===== config.mk =====
export PLATFORM = asap7
export DESIGN_NAME = encoder_host_ctrl
export DESIGN_NICKNAME = d
export VERILOG_FILES = /design/src/rtl/encoder_host_ctrl.sv
export SDC_FILE = /design/constraint.sdc
export NUM_CORES = 2
export LEC_CHECK = 0
export BUFFER_PORTS_ARGS = -buffer_cell BUFx3_ASAP7_75t_R
export CORE_ASPECT_RATIO = 1.75
export CORE_MARGIN = 2
export CORE_UTILIZATION = 55
export CORNER = TC
export CTS_CLUSTER_DIAMETER = 5
export DETAILED_ROUTE_END_ITERATION = 6
export GPL_ROUTABILITY_DRIVEN = 0
export PLACE_DENSITY = 0.73
export SLEW_MARGIN = 30
export SYNTH_ARGS = -nofsm -noshare
export SYNTH_HDL_FRONTEND = slang
export SYNTH_SLANG_ARGS = --single-unit

===== constraint.sdc =====
# times in ps, capacitances in fF
create_clock -name clk -period 720 [get_ports clk]
set_input_delay 36 -clock clk [delete_from_list [all_inputs] [get_ports clk]]
set_output_delay 36 -clock clk [all_outputs]
set_load 1 [all_outputs]

===== src/rtl/encoder_host_ctrl.sv =====
// Host-side sequencer for the Encoder core: buffers one block, runs the
// start/putInput/outReady handshake, streams slices in and drains results.
module encoder_host_ctrl #(
   parameter int SLICES = 64,
   parameter int WIDTH  = 25
) (
   input  logic                       clk,
   input  logic                       rst,
   input  logic                       wrEn,
   input  logic [$clog2(SLICES)-1:0]  wrAddr,
   input  logic [WIDTH-1:0]           wrData,
   input  logic                       go,
   output logic                       busy,
   input  logic                       encReady,
   output logic                       encStart,
   input  logic                       encPutInput,
   input  logic                       encOutReady,
   output logic [WIDTH-1:0]           encIn,
   input  logic [WIDTH-1:0]           encOut,
   output logic                       resValid,
   input  logic                       resReady,
   output logic [WIDTH-1:0]           resData,
   output logic [$clog2(SLICES)-1:0]  resIdx,
   output logic                       resLast
);
   localparam int IDXW = $clog2(SLICES);
   localparam logic [IDXW-1:0] LAST_IDX = IDXW'(SLICES - 1);

   typedef enum logic [3:0] {
      IDLE, WAIT_RDY, START, WAIT_PUT, GAP_IN,
      FEED, WAIT_OUT, GAP_OUT, CAPTURE, DRAIN
   } state_t;

   state_t          state_q, state_d;
   logic [IDXW-1:0] cnt_q, cnt_d;
   logic            enc_start_q, enc_start_d;
   logic            busy_q, busy_d;
   logic            res_valid_q, res_valid_d;
   logic [IDXW-1:0] res_idx_q, res_idx_d;
   logic            res_last_q, res_last_d;
   logic            feed_d;
   logic            in_we, res_we;
   logic [WIDTH-1:0] enc_in_q, res_data_q;

   logic [WIDTH-1:0] in_buf  [SLICES];
   logic [WIDTH-1:0] res_buf [SLICES];

   always_comb begin
      state_d     = state_q;
      cnt_d       = cnt_q;
      enc_start_d = 1'b0;
      in_we       = 1'b0;
      res_we      = 1'b0;
      case (state_q)
         IDLE: begin
            in_we = wrEn;
            if (go) state_d = WAIT_RDY;
         end
         WAIT_RDY: if (encReady) state_d = START;
         // start is held until the core answers by dropping ready
         START: begin
            if (encReady) enc_start_d = 1'b1;
            else          state_d     = WAIT_PUT;
         end
         WAIT_PUT: if (encPutInput) state_d = GAP_IN;
         GAP_IN: begin
            state_d = FEED;
            cnt_d   = '0;
         end
         FEED: begin
            if (cnt_q == LAST_IDX) state_d = WAIT_OUT;
            else                   cnt_d   = cnt_q + 1'b1;
         end
         WAIT_OUT: if (encOutReady) state_d = GAP_OUT;
         GAP_OUT: begin
            state_d = CAPTURE;
            cnt_d   = '0;
         end
         CAPTURE: begin
            res_we = 1'b1;
            if (cnt_q == LAST_IDX) begin
               state_d = DRAIN;
               cnt_d   = '0;
            end else begin
               cnt_d = cnt_q + 1'b1;
            end
         end
         DRAIN: begin
            if (res_valid_q && resReady) begin
               if (cnt_q == LAST_IDX) begin
                  state_d = IDLE;
                  cnt_d   = '0;
               end else begin
                  cnt_d = cnt_q + 1'b1;
               end
            end
         end
         default: state_d = IDLE;
      endcase

      busy_d      = (state_d != IDLE);
      feed_d      = (state_d == FEED);
      res_valid_d = (state_d == DRAIN);
      res_idx_d   = res_valid_d ? cnt_d : '0;
      res_last_d  = res_valid_d && (cnt_d == LAST_IDX);
   end

   always_ff @(posedge clk) begin
      if (rst) begin
         state_q     <= IDLE;
         cnt_q       <= '0;
         enc_start_q <= 1'b0;
         busy_q      <= 1'b0;
         res_valid_q <= 1'b0;
         res_idx_q   <= '0;
         res_last_q  <= 1'b0;
      end else begin
         state_q     <= state_d;
         cnt_q       <= cnt_d;
         enc_start_q <= enc_start_d;
         busy_q      <= busy_d;
         res_valid_q <= res_valid_d;
         res_idx_q   <= res_idx_d;
         res_last_q  <= res_last_d;
      end
   end

   // Buffers are never cleared; only the read registers carry reset
   always_ff @(posedge clk) begin
      if (in_we) in_buf[wrAddr] <= wrData;
   end

   always_ff @(posedge clk) begin
      if (res_we) res_buf[cnt_q] <= encOut;
   end

   always_ff @(posedge clk) begin
      if (rst || !feed_d) enc_in_q <= '0;
      else                enc_in_q <= in_buf[cnt_d];
   end

   always_ff @(posedge clk) begin
      if (rst || !res_valid_d) res_data_q <= '0;
      else                     res_data_q <= res_buf[cnt_d];
   end

   assign busy     = busy_q;
   assign encStart = enc_start_q;
   assign encIn    = enc_in_q;
   assign resValid = res_valid_q;
   assign resData  = res_data_q;
   assign resIdx   = res_idx_q;
   assign resLast  = res_last_q;
endmodule


Word-level counts from Yosys, hierarchy flattened. Memories as Yosys holds them, arrays and structs flattened. A register that Yosys moved wholly into a read port is not among the register bits. Cells that the tools add are included.

Bits in registers: 20. Bits in latches: 0. Bits in writable memories: 3200. Memory bits (read-only): 0. Logic and storage cells: 57. Memories kept: 2.

Memory list: in_buf (words 64, width 25, read ports 1, clocked after Yosys merged registers in 1, wr ports 1, RTL line 45) `logic [WIDTH-1:0] in_buf [SLICES];`; res_buf (words 64, width 25, read ports 1, clocked after Yosys merged registers in 1, wr ports 1, RTL line 46) `logic [WIDTH-1:0] res_buf [SLICES];`.

$add $sub $neg: 1. Multipliers: 0. Div/mod/pow operators: 0. Order comparisons: 0. Equality and inequality tests: 13. Shifts and indexed selects: 0. Mux-type cells: 21. Bitwise operators: 2. Reductions and logical operators: 11.

Operator list (count): 4-bit one-hot mux with 10 select lines (1); 4-bit two-way mux (9); 6-bit one-hot mux with 4 select lines (1); 4-bit by 3-bit equality test with 1-bit output, second input constant (5); 6-bit two-way mux (3); 4-bit equality test, second input constant (3); 6-bit equality test, second input constant (2); 4-bit by 2-bit equality test with 1-bit output, second input constant (2); 1-bit two-way mux (7); 6-bit by 1-bit adder with 6-bit output, second input constant (1); 2-bit OR reduction (3); 4-bit by 1-bit equality test with 1-bit output, second input constant (1); 4-bit logical NOT (1); 4-bit nonzero test (1); 1-bit logical AND (2); 1-bit logical NOT (2); 1-bit logical OR (2); 1-bit inverter (2).

Depth between registers and ports, before layout.
Word-level depth: 7. Gate-level depth with buffers: 16. Mapped depth without buffers: 11.

Worst setup path after synthesis. OpenSTA, ideal clock, no wires.

Path kind: reg2reg. From: register cnt_q[3]. To: register enc_in_q[23] (netlist: encIn[23]) (read register of in_buf). Library setup time: 21.2 ps. Data arrival time: 442.0 ps. Required time: 698.8 ps. Slack: 256.8 ps. Cell stages (with the launch flop): 14. Path through: DFFHQNx1 > NOR3x2 > AND3x1 > BUFx3 > AND2x4 > AO221x1 > BUFx4f > BUFx2 > BUFx2 > BUFx2 > BUFx2 > OA211x2 > OR4x1 > AOI22x1.

Word-level cells in the longest chain between the ends: 7. Elaborated cells on any way between the ends: 14.

Ends and longest elaborated chain: start, declared (RTL line 35) `logic [IDXW-1:0] cnt_q, cnt_d;`; start signal, assigned (RTL line 119) `cnt_q <= cnt_d;`; 6-bit equality test (RTL line 71, 81, 90); 4-bit two-way mux (RTL line 90) `if (cnt_q == LAST_IDX) begin`; 4-bit two-way mux (RTL line 89) `if (res_valid_q && resReady) begin`; 4-bit one-hot mux with 10 select lines (RTL line 54) `case (state_q)`; 4-bit by 3-bit equality test with 1-bit output (RTL line 102) `feed_d = (state_d == FEED);`; 1-bit logical NOT (RTL line 138) `if (rst || !feed_d) enc_in_q <= '0;`; 1-bit logical OR (RTL line 138); end, declared (RTL line 43) `logic [WIDTH-1:0] enc_in_q, res_data_q;`.

Parallel ways exist; a longest one is shown, timed or not. A chain may end at the register's enable or synchronous reset.

Final worst setup path.
From: register cnt_q[5]. To: register enc_in_q[8] (netlist: encIn[8]) (read register of in_buf).

The elaborated chain is that of the path after synthesis.

==> flow_metrics.py <==
metrics = {
    "worst_setup_path": {
        "endpoint": "encIn[8]",
        "r2r-end": "encIn[8]",
        "r2r_start": "cnt_q[5]",
        "path_buf_inv": 2,
        "slowest_delay_ps": 116,
        "r2r_slack_ps": -22,
        "required_ps": 832,
        "path_cells": "NOR3x2 -> AND3x1 -> AND2x4 -> AOI221x1 -> BUFx6f -> BUFx10 -> OA211x2 -> OR4x1 -> OA211x2 -> NOR3x1 -> OA31x2",
        "cp_top_family": "compound AO/OA/AOI/OAI gates",
        "worstSetupPathType": "reg2reg",
        "worst-path-stages": 11,
        "cp-end-kind": "register",
        "cpMaxStageDelayCell": "OA211x2",
        "crit_path_start_kind": "register",
        "path_common_cell": "OA211x2",
        "reg2regPathDepth": 11,
        "cp.arrival_ps": 853,
        "crit_fanout": 112,
        "startpoint": "cnt_q[5]",
    },
    "routing": {
        "drt-total-wl_um": 54800,
        "highest_layer": "M7",
        "num_vias": 148000,
        "m2_length_um": 17600,
        "drt_pass1_iterations": 5,
        "dr_wl_m3_um": 30700,
        "drc": 0,
        "postRouteAntennaNets": 0,
        "avgRoutedWirePerCell_um": 3.18,
        "wl_m4_um": 5050,
        "first_iter_violations": 4065,
        "via_per_inst": 8.57,
    },
    "timing": {
        "drv_slew": 14,
        "fin_crit_sh": 1.03,
        "hold_viol": 0,
        "skew_ps": 15.7,
        "setup-violations-final": 3,
        "fmax_mhz": 1350,
        "tightest_slew_ps": 328,
        "fin_ws_ps": -21.9,
        "period_needed_ps": 742,
        "slew-limit-headroom": -0.0244,
        "grt_setup_unrepaired": "no",
        "holdWs_ps": 11.6,
    },
    "pwr": {
        "ir_worst_vdd_v": 0.00391,
        "power_density_mw_per_mm2": 6560,
        "p_leak_nw": 2380,
    },
    "finish": {
        "mostFrequentLayoutCell": "AO21x1",
        "fin_area_mm2": 0.00231,
        "diodes": 0,
        "area_growth_pct": 7.44,
        "fin_nets": 16300,
        "drive_gt1_frac": 0.218,
        "final_cell_mix": "3465 x AO21x1, 3270 x DFFHQNx1, 3041 x NOR2x1",
        "fin_cells": 17200,
    },
    "yosys": {
        "yosysWarningCount": 1,
        "ys_async_sr_fraction": 0,
        "netlist_area_mm2": 0.00215,
        "synth_comb_area_leader": "simple AND/OR/NAND/NOR gates",
        "ys_ff_latch": 3270,
        "synthAdderAreaFrac": 0,
        "syn-num-nets": 16900,
        "synthCells": 16800,
        "synth_cell_types": 41,
        "synth_seq_area_share": 0.443,
        "synth_compound_area_frac": 0.233,
        "ys.flop_type": "DFFHQNx1",
        "synthXorXnorAreaFrac": 0.0000746,
        "synth.avg_cell_area_um2": 0.128,
        "synthSimpleGateAreaFrac": 0.251,
    },
    "place": {
        "place_ws_ps": 81.4,
        "placed_area_mm2": 0.00210,
        "dp_hpwl_um": 34000,
        "dp.cells": 16400,
        "port_buffers": 123,
    },
    "clock_tree": {
        "clock_path_buffers": 4,
        "clock-root-buffer": "BUFx16f",
        "h-tree-depth": 5,
        "clk_latency_ps": 136,
        "cts_made_buffers": 278,
        "cts.sinks": 3270,
        "cts.clk_slew.worst_paths_ps": 17,
        "tritoncts": "built",
    },
    "global_route": {
        "grt_max_degree": 134,
        "grt_pass1_wl_um": 78700,
        "grt_pass1_vias": 130000,
        "grt_usage": 0.142,
        "overflow": 0,
    },
    "floorplanning": {
        "dieArea_mm2": 0.00445,
        "pin_count": 124,
        "core_mm2": 0.00389,
        "die_x_um": 51.3,
        "fp.dieH_um": 86.7,
        "initial_core_util": 0.553,
        "rows": 305,
    },
    "status": {
        "violations": "max-slew violations, negative setup slack",
        "status": "finished, violations left",
    },
    "run": {
        "drv_cap": 0,
    },
    "hold_path": {
        "hold_class": "in2reg",
    },
}
[state kept, by name, indices dropped and copies added, names as in the netlist, 4 cells and up]
name / flops
encIn: 25
resIdx: 6
res_buf: 1600
state_q: 4
resData: 25
in_buf: 1600
cnt_q: 6
[where the power goes]
group	internal, mW	switching [mW]
combinational	0.931	0.582
sequential	6.30	0.380
clock	4.53	2.45
[metrics by stage]
stage,total power [mW],util,TNS [ps]
after floorplan,8.14,-,0
after detailed placement,8.28,0.541,0
final,15.2,0.594,-27.0
after CTS,15.2,0.591,0
after global routing,15.4,0.594,0
after global placement,8.26,0.540,0
[worst min-delay path by stage]
stage	startpoint	end	slack (ps)	cells past startpoint
2_1_floorplan	rst	state_q[0]	35	1
3_3_place_gp	res_buf[15][1]	res_buf[15][1]	64	2
3_5_place_dp	res_buf[17][9]	res_buf[17][9]	65	2
4_1_cts	encOut[6]	res_buf[37][6]	0.02	6
5_1_grt	wrAddr[3]	in_buf[57][0]	0.05	5
6_report	wrAddr[3]	in_buf[57][0]	12	5
[Yosys cell counts (2+ instances only)]
| master | instances | area, um^2 |
|---|---|---|
| BUFx3 | 70 | 6.12 |
| AOI21x1 | 34 | 3.97 |
| AOI22x1 | 22 | 3.21 |
| BUFx6f | 7 | 1.02 |
| AO33x2 | 38 | 5.54 |
| BUFx2 | 1643 | 120 |
| AO32x1 | 18 | 2.10 |
| AND2x2 | 643 | 56.2 |
| OA211x2 | 880 | 103 |
| OA31x2 | 3 | 0.656 |
| OR4x1 | 183 | 18.7 |
| OA33x2 | 118 | 17.2 |
| AND3x1 | 715 | 62.5 |
| NAND2x1 | 905 | 79.2 |
| AO22x1 | 33 | 4.33 |
| AND5x1 | 4 | 0.467 |
| OR2x2 | 245 | 21.4 |
| OA222x2 | 2 | 0.350 |
| OR3x1 | 232 | 20.3 |
| NOR3x1 | 8 | 1.28 |
| BUFx4f | 9 | 1.05 |
| AO221x1 | 22 | 3.21 |
| OAI21x1 | 66 | 7.70 |
| AO21x1 | 3467 | 303 |
| OR5x1 | 35 | 4.08 |
| AND2x4 | 3 | 0.437 |
| AOI211x1 | 106 | 18.5 |
| DFFHQNx1 | 3270 | 954 |
| AOI221x1 | 3 | 0.612 |
| INVx1 | 640 | 28.0 |
| OAI22x1 | 19 | 2.77 |
| OA21x2 | 245 | 25.0 |
| NOR2x1 | 3041 | 266 |
| AND4x1 | 77 | 7.86 |
[routing by layer]
| layer | GRT usage | up-vias |
|---|---|---|
| M1 | - | 55500 |
| M2 | 0.287 | 82600 |
| M3 | 0.341 | 8862 |
| M4 | 0.0217 | 852 |
| M5 | 0.0257 | 12 |
| M6 | 0 | 8 |
| M7 | 0.000564 | - |
[cells by family after synthesis]
logic type | count (synthesis)
AOI/OAI and AO/OA | 5079
xor gates and xnor gates | 1
and+or+nand+nor | 6093
buffers and inverters | 2370
DFF | 3270
[area by class of cell]
cell class	count	area, um^2
clock buffer	363	140
clock inverter	134	28.4
fill	19000	1580
inverter	641	28.1
multi-input combinational	11200	1040
sequential	3270	954
tap	763	22.2
timing repair buffer	902	97.4
[tightest hold or removal path: cells and delay by family]
family	cells	cell delay, ps
buffers and inverters	2	38
AO/OA/AOI/OAI	1	23
AND/OR/NAND/NOR	2	61
[timing repair]
action / 4_1_cts / 5_1_grt
endpoints found under the hold margin: 2930 / 7
endpoints found under the setup margin: 0 / 0
hold buffers: 337 / 4
setup buffers: 0 / 0
No activity file was read; power rests on OpenSTA's default activity.
